--- config.mk ---
export PLATFORM = ihp-sg13g2
export DESIGN_NAME = noc_input_buffer
export DESIGN_NICKNAME = d
export VERILOG_FILES = /design/src/rtl/noc_pkg.sv /design/src/rtl/noc_sync_fifo.sv /design/src/rtl/noc_input_buffer.sv
export SDC_FILE = /design/constraint.sdc
export NUM_CORES = 1
export LEC_CHECK = 0
export ABC_AREA = 1
export BUFFER_PORTS_ARGS = -buffer_cell sg13g2_buf_4
export CAP_MARGIN = 20
export CORE_MARGIN = 20
export CORE_UTILIZATION = 40
export CTS_CLUSTER_DIAMETER = 200
export DETAILED_ROUTE_END_ITERATION = 7
export PLACE_DENSITY = 0.65
export SLEW_MARGIN = 25
export SYNTH_ARGS = -nofsm -noshare
export SYNTH_HDL_FRONTEND = slang
export SYNTH_SLANG_ARGS = --single-unit
--- constraint.sdc ---
create_clock -name clk -period 2.86 [get_ports clk]
set_clock_uncertainty 0.2 [all_clocks]
set_input_delay 0.286 -clock clk [delete_from_list [all_inputs] [get_ports clk]]
set_output_delay 0.286 -clock clk [all_outputs]
set_load 0.005 [all_outputs]
--- src/rtl/noc_pkg.sv ---
// Shared constants for the NoC router input stage: port codes, flit types, FSM states.
package noc_pkg;

  localparam int COORD_W = 3;

  localparam logic [2:0] PORT_L    = 3'd0;
  localparam logic [2:0] PORT_N    = 3'd1;
  localparam logic [2:0] PORT_E    = 3'd2;
  localparam logic [2:0] PORT_S    = 3'd3;
  localparam logic [2:0] PORT_W    = 3'd4;
  localparam logic [2:0] PORT_NONE = 3'd7;

  typedef enum logic [1:0] {
    FT_BODY   = 2'b00,
    FT_HEAD   = 2'b01,
    FT_TAIL   = 2'b10,
    FT_SINGLE = 2'b11
  } flit_type_e;

  typedef enum logic {
    ST_IDLE,
    ST_ACTIVE
  } state_e;

  // Head and single both carry a destination; tail and single both close a packet.
  function automatic logic starts_packet(input logic [1:0] ftype);
    return (ftype == FT_HEAD) || (ftype == FT_SINGLE);
  endfunction

  function automatic logic ends_packet(input logic [1:0] ftype);
    return (ftype == FT_TAIL) || (ftype == FT_SINGLE);
  endfunction

endpackage

--- src/rtl/noc_sync_fifo.sv ---
// DEPTH x WIDTH synchronous FIFO with occupancy count; read port is combinational
// from the storage registers and returns zero while empty.
module noc_sync_fifo #(
  parameter int DEPTH = 4,
  parameter int WIDTH = 8,
  parameter int AW    = (DEPTH > 1) ? $clog2(DEPTH) : 1,
  parameter int CW    = $clog2(DEPTH + 1)
) (
  input  logic             clk,
  input  logic             rst,
  input  logic             push,
  input  logic             pop,
  input  logic [WIDTH-1:0] wr_data,
  output logic [WIDTH-1:0] rd_data,
  output logic [CW-1:0]    count,
  output logic             empty
);

  logic [WIDTH-1:0] mem [DEPTH];
  logic [AW-1:0]    wr_ptr_reg;
  logic [AW-1:0]    rd_ptr_reg;
  logic [CW-1:0]    count_reg;
  logic             full_int;
  logic             do_push;
  logic             do_pop;

  assign full_int = (count_reg == CW'(DEPTH));
  assign empty    = (count_reg == '0);
  assign count    = count_reg;
  // Writes while full are discarded here so callers need not gate them.
  assign do_push  = push && !full_int;
  assign do_pop   = pop && !empty;
  assign rd_data  = empty ? '0 : mem[rd_ptr_reg];

  always_ff @(posedge clk or negedge rst) begin
    if (!rst) begin
      wr_ptr_reg <= '0;
      rd_ptr_reg <= '0;
      count_reg  <= '0;
    end else begin
      if (do_push) wr_ptr_reg <= wr_ptr_reg + 1'b1;
      if (do_pop)  rd_ptr_reg <= rd_ptr_reg + 1'b1;
      case ({do_push, do_pop})
        2'b10:   count_reg <= count_reg + 1'b1;
        2'b01:   count_reg <= count_reg - 1'b1;
        default: count_reg <= count_reg;
      endcase
    end
  end

  // Storage needs no reset: the read port masks it to zero whenever empty.
  always_ff @(posedge clk) begin
    if (do_push) mem[wr_ptr_reg] <= wr_data;
  end

endmodule

--- src/rtl/noc_input_buffer.sv ---
// Router input stage: flit FIFO, XY route from the head flit, wormhole FSM.
// Optional malformed-flit drop counter enabled by defining NOC_INBUF_STATS_EN.
module noc_input_buffer
  import noc_pkg::*;
#(
  parameter int DEPTH = 4,
  parameter int CUR_X = 0,
  parameter int CUR_Y = 0
) (
  input  logic       clk,
  input  logic       rst,
  input  logic [7:0] in_data,
  input  logic       in_valid,
  output logic       full,
  output logic [7:0] out_data,
  output logic [2:0] request,
  input  logic       grant
`ifdef NOC_INBUF_STATS_EN
  ,
  output logic [7:0] drop_cnt
`endif
);

  localparam int CW = $clog2(DEPTH + 1);
  localparam logic [COORD_W-1:0] MY_X = COORD_W'(CUR_X);
  localparam logic [COORD_W-1:0] MY_Y = COORD_W'(CUR_Y);

  logic [7:0]    head_flit;
  logic [CW-1:0] fifo_count;
  logic          fifo_empty;
  logic          pop;
  state_e        state_reg, state_next;
  logic [2:0]    route_reg, route_next;

  noc_sync_fifo #(
    .DEPTH(DEPTH),
    .WIDTH(8)
  ) u_fifo (
    .clk    (clk),
    .rst    (rst),
    .push   (in_valid),
    .pop    (pop),
    .wr_data(in_data),
    .rd_data(head_flit),
    .count  (fifo_count),
    .empty  (fifo_empty)
  );

  assign full     = (fifo_count == CW'(DEPTH));
  assign out_data = head_flit;

  // Dimension-ordered routing: resolve X first, then Y.
  function automatic logic [2:0] xy_route(input logic [7:0] flit);
    logic [COORD_W-1:0] dst_x;
    logic [COORD_W-1:0] dst_y;
    dst_x = flit[5:3];
    dst_y = flit[2:0];
    if (dst_x > MY_X)      return PORT_E;
    else if (dst_x < MY_X) return PORT_W;
    else if (dst_y > MY_Y) return PORT_N;
    else if (dst_y < MY_Y) return PORT_S;
    else                   return PORT_L;
  endfunction

  always_ff @(posedge clk or negedge rst) begin
    if (!rst) begin
      state_reg <= ST_IDLE;
      route_reg <= PORT_NONE;
    end else begin
      state_reg <= state_next;
      route_reg <= route_next;
    end
  end

  always_comb begin
    state_next = state_reg;
    route_next = route_reg;
    pop        = 1'b0;
    request    = PORT_NONE;
    case (state_reg)
      ST_IDLE: begin
        if (!fifo_empty) begin
          if (starts_packet(head_flit[7:6])) begin
            route_next = xy_route(head_flit);
            state_next = ST_ACTIVE;
          end else begin
            pop = 1'b1;
          end
        end
      end
      ST_ACTIVE: begin
        // Mid-packet heads are plain data here; the latched route persists.
        if (!fifo_empty) begin
          request = route_reg;
          if (grant) begin
            pop = 1'b1;
            if (ends_packet(head_flit[7:6])) state_next = ST_IDLE;
          end
        end
      end
      default: state_next = ST_IDLE;
    endcase
  end

`ifdef NOC_INBUF_STATS_EN
  logic [7:0] drop_cnt_reg;

  always_ff @(posedge clk or negedge rst) begin
    if (!rst) begin
      drop_cnt_reg <= 8'h00;
    end else if ((state_reg == ST_IDLE) && pop && (drop_cnt_reg != 8'hFF)) begin
      drop_cnt_reg <= drop_cnt_reg + 8'h01;
    end
  end

  assign drop_cnt = drop_cnt_reg;
`endif

endmodule

==> out/results.tsv, run 1 <==
metric	value	unit
cts_hold_buf	0	
busiest_layer	Metal2	
final_common_cell	nand2_1	
grt_max_degree	9	
post_drt_wl_per_cell	19.9	um
clk_latency	0.23	ns
cts_tree	done	
area_growth	17.2	%
r2r-start	u_fifo.count[0]	
utilization	48.9	%
metal2_usage	11.5	%
die_w	138	um
gr-total-overflow	0	
avgSynthCellArea	15.4	um2
maxCapViolations	0	
p_leak	315	nW
wl_metal4	36	um
dr_wl_metal3	3010	um
grt_pass1_wl	10500	um
drive_above_1_share	13.1	%
via_count	1666	
tap_cells	0	
ff2ff_setup_slack	1.42	ns
std_cell_rows	25	
dieArea	19100	um2
setup_tns	0	ns
largest_reg_flops	32	
grt_use_metal3	8.22	%
postCtsResizedCells	0	
cp-start-kind	flip-flop	
outcome	complete, no violations	
end_kind	output pin	
grtUsageTotal	4.85	%
clock_sinks	43	
ys_types	24	
antenna_cells	0	
via_per_inst	5.21	
syn_area	3860	um2
nets	329	
metal2Wirelength	3300	um
syn_inst	251	
crit_arrival	1.19	ns
htree_levels	3	
dp_hpwl	5020	um
finalSetupViolations	0	
path_class	flip-flop to output pin	
register_area	2110	um2
ir_worst_vdd	0.00483	V
synth_seq_cells	43	
cts_buffer_depth	2	
critPathRequiredTime	2.37	ns
post-route-drc-count	0	
slew_viol_final	0	
fillCellCount	554	
core_area	9250	um2
cts_setup_buffers	0	
cts.clk_slew.worst_paths	0.05	ns
worstPathMaxFanout	8	
cp-startpoint	u_fifo.rd_ptr_reg[0]	
min_path_type	input port to asynchronous set/reset pin	
max_freq	595	MHz
ios	24	
initial_core_util	41.7	%
finalHoldViolCount	0	
grt_pass1_vias	1804	
root_buffer	buf_4	
period_share	58.8	%
tightest_slew	0.235	ns
drt_iter0_markers	55	
drtAntennaViolNets	0	
mostFrequentLayoutCells	nand2_1, o21ai_1, dfrbpq_1	
firstDrtPassIters	4	
drv_fanout	0	
slew_headroom	90.6	%
routabilityCongestion	0.506	
ys_seq_area_share	54.6	%
cts_buffers	9	
period_needed	1.68	ns
power_density	525	nW/um2
globalRoutemetal4Util	0	%
grt_setup_unrepaired	no	
fp.dieH	138	um
yosys_warnings	1	
portBuffers	23	
postRouteWirelength	6360	um
multi_input_area	1390	um2
antenna_found_initial	0	
final timing paths:
check	cells past startpoint	end
worst max-delay path	8	out_data[0]
max in group asynchronous	2	u_fifo.wr_ptr_reg[0]
worst max register to register	8	u_fifo.mem[2][1]
worst min-delay path	1	route_reg[0]
worst min register to register	1	route_reg[2]
min in group clk	1	route_reg[2]
kinds of logic (layout without fill, tap and decap cells):
family	Yosys count	count (layout)	synth area share [%]
flip-flops	43	43	54.6
XOR/XNOR	5	5	1.88
buffers and inverters	47	85	9.12
AO/OA/AOI/OAI	63	63	14.9
AND/OR/NAND/NOR	91	91	18.9
multiplexers	1	1	0.470
other	1	32	0.188
through the flow:
stage	instance area, um2	setup WS, ns	hold WS, ns	std cells	power (mW)
detailed placement	4370	1.40	0.0768	306	2.13
global route	4520	1.02	0.0206	320	2.54
floorplan	4080	1.67	0.0632	282	1.84
finish	4520	1.18	0.0377	320	2.38
global placement	4370	1.40	0.0765	306	2.12
CTS	4520	1.16	0.0335	320	2.40
per-layer routing:
| metal | vias up | part of all wire (%) |
|---|---|---|
| Metal1 | 940 | - |
| Metal2 | 720 | 52 |
| Metal3 | 6 | 47 |
| Metal4 | 0 | 0.57 |
| Metal5 | - | 0 |
worst max-delay path, stage by stage (launching register included):
cell      delay, ns
dfrbpq_1       0.24
inv_2          0.10
buf_1          0.16
a21oi_1        0.10
o21ai_1        0.08
o21ai_1        0.06
nand2_1        0.08
inv_1          0.05
buf_4          0.09
power breakdown:
| part | switching (mW) | internal (mW) |
|---|---|---|
| Combinational | 0.439 | 0.367 |
| Sequential | 0.119 | 1.19 |
| Clock | 0.136 | 0.121 |
final cells by class:
type	instances	share of cell area, %
Clock buffer	9	2.89
Sequential cell	43	46.6
Tie cell	32	5.13
Clock inverter	5	0.602
Multi-Input combinational cell	160	30.8
Inverter	35	4.53
Timing Repair Buffer	36	9.47
synth_stat cells:
cell / count / share of area (%)
buf_2: 4 / 0.94
tiehi: 1 / 0.19
nand2_2: 2 / 0.56
nor2_2: 3 / 0.85
o21ai_1: 48 / 11
buf_4: 5 / 1.9
xnor2_1: 4 / 1.5
mux2_1: 1 / 0.47
buf_8: 1 / 0.61
dfrbpq_1: 43 / 55
nor2b_1: 3 / 0.71
nor2_1: 8 / 1.5
a21o_1: 1 / 0.33
nor2b_2: 1 / 0.33
xor2_1: 1 / 0.38
buf_1: 2 / 0.38
inv_4: 2 / 0.56
a21oi_1: 14 / 3.3
nand2b_1: 4 / 0.94
nand4_1: 1 / 0.28
nand2_1: 54 / 10
inv_2: 2 / 0.38
nand3_1: 15 / 3.5
inv_1: 31 / 4.4
Power figures use the tool's default switching activity.
==> run 2: changes to the inputs <==
==> constraint.sdc (replaced) <==
create_clock -name clk -period 1.69 [get_ports clk]
set_clock_uncertainty 0.2 [all_clocks]
set_input_delay 0.169 -clock clk [delete_from_list [all_inputs] [get_ports clk]]
set_output_delay 0.169 -clock clk [all_outputs]
set_load 0.005 [all_outputs]
==> out/results.tsv, run 2 (synthesis results as in run 1) <==
metric	value	unit	change
die_w	138	um	unchanged
path_class	flip-flop to output pin		
r2r_cells	10		+2
tightest_slew	0.278	ns	+0.0432 ns
drive_above_1_share	13.2	%	+0.088 points
grt_pass1_vias	1786		-1.0%
tap_cells	0		unchanged
initial_core_util	41.7	%	unchanged
dp_hpwl	5080	um	+1.3%
crit_cells	6		-2
power_density	865	nW/um2	+65%
crit_path_top_delay_cell	dfrbpq_1		
grtUsageTotal	5.04	%	+0.20 points
crit_chain	buf_1 -> a21oi_1 -> o21ai_1 -> nand2_1 -> nor2_1 -> buf_4		
nets	342		+4.0%
firstDrtPassIters	4		unchanged
via_per_inst	5.17		-0.67%
core_area	9250	um2	unchanged
finalSetupViolations	0		unchanged
cpPeakStageDelay	0.25	ns	about the same
routabilityCongestion	0.502		-0.77%
fp.dieH	138	um	unchanged
portBuffers	23		unchanged
total_power	4.08	mW	+71%
area_growth	22.1	%	
period_needed	1.53	ns	
finalHoldViolCount	0		unchanged
cp-start-kind	flip-flop		
period_share	90.8	%	
clock_sinks	43		unchanged
ff2ff_setup_slack	0.20	ns	-1.22 ns
htree_levels	3		unchanged
slew_viol_final	0		unchanged
worstSetupEndpoint	out_data[7]		
cts.clk_slew.worst_paths	0.04	ns	about the same
p_leak	306	nW	-3.0%
largest_reg_flops	32		unchanged
post-route-drc-count	0		unchanged
antenna_found_initial	0		unchanged
cts_buffer_depth	2		unchanged
antenna_cells	0		unchanged
ios	24		unchanged
critPathRequiredTime	1.32	ns	-1.05 ns
worstPathMaxFanout	8		unchanged
min_path_type	input port to flip-flop		
clk_latency	0.23	ns	about the same
cts_setup_buffers	0		unchanged
gr-total-overflow	0		unchanged
drv_fanout	0		unchanged
via_count	1722		+3.4%
maxCapViolations	0		unchanged
grt_pass1_wl	10800	um	+3.1%
grt_max_degree	9		unchanged
max_freq	652	MHz	
post_drt_wl_per_cell	19.7	um	-0.62%
fillCellCount	556		+0.36%
r2r-end	route_reg[0]		
postRouteWirelength	6570	um	+3.4%
r2r-start	u_fifo.rd_ptr_reg[0]		
setup_tns	0	ns	unchanged
drt_iter0_markers	76		+38%
root_buffer	buf_4		
std_cell_rows	25		unchanged
grt_setup_unrepaired	no		
outcome	complete, no violations		
end_kind	output pin		
mostFrequentLayoutCells	nand2_1, o21ai_1, dfrbpq_1		
critPathBufInv	2		-2
crit_arrival	1.17	ns	-0.02 ns
drtAntennaViolNets	0		unchanged
cts_tree	done		
dieArea	19100	um2	unchanged
final_common_cell	nand2_1		
cts_buffers	9		unchanged
cp-startpoint	u_fifo.rd_ptr_reg[0]		
ir_worst_vdd	0.0156	V	+220%
slew_headroom	88.9	%	-1.7 points
cp_top_family	buffers and inverters		
[run 2: changes by cell type in the layout (fill, tap and decap cells not counted)]
| cell | delta |
|---|---|
| buf_1 | +2 |
| buf_2 | +1 |
| dfrbpq_1 | -1 |
| dfrbpq_2 | +1 |
| dlygate4sd3_1 | +10 |
[run 2: final cells by class]
class,count,area [um2],area share (%)
multi-input combinational,160,1390,29.6
timing repair buffer,49,615,13.1
tie,32,232,4.93
clock inverter,5,27.2,0.578
inverter,35,205,4.35
clock buffer,9,131,2.77
sequential,43,2110,44.7
[run 2: through the flow]
| stage | hold WS (ns) | utilization, % | setup slack, ns | cell area [um2] | std cells |
|---|---|---|---|---|---|
| final | 0.0337 | 50.9 | 0.156 | 4710 | 333 |
| after global routing | 0.0410 | 50.9 | 0.00393 | 4710 | 333 |
| after CTS | 0.0273 | 50.9 | 0.0795 | 4710 | 333 |
| after detailed placement | 0.0818 | 47.4 | 0.196 | 4390 | 309 |
| after global placement | 0.0769 | 47.4 | 0.213 | 4390 | 309 |
| after floorplan | 0.0632 | - | 0.535 | 4080 | 282 |
[run 2: worst register-to-register path, stage delays in order, from the launching register on]
cell,delay (ns)
dfrbpq_1,0.25
buf_1,0.19
nand2_1,0.09
nand3_1,0.05
nand2_1,0.10
nor2_1,0.11
inv_1,0.07
nor2_2,0.09
nand2_1,0.08
nor2_1,0.08
a21oi_1,0.07
[run 2: worst min-delay path by stage]
stage / from / to / slack [ns] / depth (start not counted)
finish: grant / state_reg / 0.03 / 4
global route: grant / state_reg / 0.04 / 4
CTS: grant / state_reg / 0.03 / 4
detailed placement: u_fifo.mem[1][1] / u_fifo.mem[1][1] / 0.08 / 2
global placement: route_reg[2] / route_reg[2] / 0.08 / 1
floorplan: route_reg[2] / route_reg[2] / 0.06 / 1
[run 2: layer usage]
metal / GRT usage, % / vias to the layer above / wire length [um]
Metal5: 0 / - / 0
Metal4: 0 / 0 / 53
Metal3: 8.37 / 16 / 3050
Metal2: 12.3 / 738 / 3470
Metal1: - / 968 / -
[run 2: where the power goes]
group	internal [mW]	switching, mW
combinational	0.642	0.768
clock	0.205	0.234
sequential	2.02	0.201
[run 2: what timing repair did]
action,CTS,global route
resized for setup,0,1
hold endpoints to repair,32,0
hold buffers,10,0
setup endpoints to repair,0,2
==> run 3: changes to the inputs <==
--- a/config.mk
+++ b/config.mk
@@ -6,6 +6,7 @@
 export NUM_CORES = 1
 export LEC_CHECK = 0
 export ABC_AREA = 1
+export ABC_CLOCK_PERIOD_IN_PS = 1690
 export BUFFER_PORTS_ARGS = -buffer_cell sg13g2_buf_4
 export CAP_MARGIN = 20
 export CORE_MARGIN = 20
==> constraint.sdc (replaced) <==
create_clock -name clk -period 1.69 [get_ports clk]
set_clock_uncertainty 0.2 [all_clocks]
set_input_delay 0.338 -clock clk [delete_from_list [all_inputs] [get_ports clk]]
set_output_delay 0.338 -clock clk [all_outputs]
set_load 0.005 [all_outputs]
==> out/results.tsv, run 3 (synthesis results as in run 1) <==
metric	value	unit	change
outcome	complete, no violations		
max_freq	629	MHz	-3.5%
via_per_inst	5.24		+1.4%
maxCapViolations	0		unchanged
drt_iter0_markers	75		-1.3%
clk_latency	0.23	ns	about the same
busiest_layer	Metal2		
slew_viol_final	0		unchanged
antenna_found_initial	0		unchanged
finalNonFillerCells	325		-2.4%
grt_pass1_vias	1733		-3.0%
p_leak	311	nW	+1.7%
drtAntennaViolNets	0		unchanged
die_w	138	um	unchanged
period_share	94.1	%	+3.3 points
clock_sinks	43		unchanged
path_class	flip-flop to output pin		
globalRoutemetal4Util	0	%	unchanged
core_area	9250	um2	unchanged
drv_fanout	0		unchanged
initial_core_util	41.7	%	unchanged
nets	334		-2.3%
postRouteWirelength	6390	um	-2.8%
grt_pass1_wl	10100	um	-6.5%
critPathBufInv	3		+1
post-route-drc-count	0		unchanged
grtUsageTotal	4.74	%	-0.31 points
cp-start-kind	flip-flop		
tightest_slew	0.249	ns	-0.0292 ns
finalHoldViolCount	0		unchanged
ios	24		unchanged
tap_cells	0		unchanged
grt_max_degree	9		unchanged
r2r-end	u_fifo.mem[2][6]		
setup_tns	0	ns	unchanged
cts_tree	done		
final_common_cell	nand2_1		
r2r-start	u_fifo.count[0]		
cp_top_family	buffers and inverters		
ir_worst_vdd	0.00910	V	-42%
worstPathMaxFanout	8		unchanged
routabilityCongestion	0.506		+0.62%
portBuffers	23		unchanged
min_path_type	input port to asynchronous set/reset pin		
dieArea	19100	um2	unchanged
area_growth	18.7	%	
firstDrtPassIters	4		unchanged
place_inst	307		-0.65%
antenna_cells	0		unchanged
grt_use_metal3	8.33	%	-0.036 points
cts_hold_buf	0		-10
cpPeakStageDelay	0.23	ns	-0.02 ns
end_kind	output pin		
ff2ff_setup_slack	0.30	ns	+0.10 ns
cp-startpoint	u_fifo.rd_ptr_reg[0]		
crit_chain	buf_2 -> nor2_1 -> o21ai_1 -> nand2_2 -> inv_1 -> buf_4		
period_needed	1.59	ns	+0.0560 ns
largest_reg_flops	32		unchanged
finalSetupViolations	0		unchanged
crit_arrival	1.05	ns	-0.12 ns
cts_buffers	9		unchanged
std_cell_rows	25		unchanged
dp_hpwl	4940	um	-2.9%
root_buffer	buf_4		
fillCellCount	561		+0.90%
fp.dieH	138	um	unchanged
htree_levels	3		unchanged
metal2_usage	10.9	%	-1.4 points
post_drt_wl_per_cell	19.7	um	-0.41%
critPathRequiredTime	1.15	ns	-0.17 ns
slew_headroom	90.1	%	+1.2 points
crit_path_top_delay_cell	dfrbpq_2		
mostFrequentLayoutCells	nand2_1, o21ai_1, dfrbpq_1		
grt_setup_unrepaired	yes		
via_count	1704		-1.0%
cts.clk_slew.worst_paths	0.05	ns	about the same
r2r_cells	7		-3
gr-total-overflow	0		unchanged
power_density	888	nW/um2	+2.7%
cts_buffer_depth	2		unchanged
drive_above_1_share	14.8	%	+1.6 points
-- run 3: cell types whose count changed in the layout (fill, tap and decap cells not counted), sizes merged --
cell	delta
dlygate4sd3	-10
buf	+2
-- run 3: worst max-delay path by stage --
stage	end	slack, ns	cells past startpoint
floorplan	out_data[0]	0.44	6
CTS	out_data[3]	0.05	8
global placement	out_data[4]	0.21	6
finish	out_data[4]	0.1	6
global route	out_data[4]	-0.008	6
detailed placement	u_fifo.mem[0][2]	0.21	5
-- run 3: layout make-up --
type	instances	area, um2	share of cell area (%)
sequential	43	2110	46.1
multi-input combinational	160	1400	30.5
timing repair buffer	41	475	10.4
tie	32	232	5.07
inverter	35	209	4.55
clock buffer	9	131	2.85
clock inverter	5	27.2	0.594
-- run 3: through the flow --
stage	setup slack [ns]	hold WS (ns)	total power, mW	cell area [um2]	util [%]
finish	0.0998	0.0912	4.07	4580	49.5
global route	-0.00778	0.0679	4.34	4580	49.5
CTS	0.0469	0.0802	4.08	4540	49.1
detailed placement	0.212	0.0824	3.62	4370	47.3
global placement	0.206	0.0769	3.60	4370	47.3
floorplan	0.444	0.0632	3.11	4080	-
-- run 3: routing by layer --
metal,vias to the layer above,routed length [um]
Metal4,2,146
Metal2,742,3130
Metal1,943,-
Metal3,17,3100
Metal5,-,15
-- run 3: worst reg2reg max path, stage by stage (launching register included) --
cell and delay, ns:
dfrbpq_1 0.22, nor2_2 0.07, nand2_1 0.04, inv_1 0.05, nor2b_2 0.14, nand3_1 0.24, buf_1 0.18, o21ai_1 0.11
-- run 3: where the power goes --
group          switching [mW]  internal, mW  total (mW)
combinational           0.763         0.654        1.42
sequential              0.193          2.03        2.22
clock                   0.226         0.204       0.431
-- run 3: timing repair --
action,CTS,global route
endpoints found under the setup margin,6,5
pin swaps,0,1
setup buffers,0,4
gates resized for setup,5,3
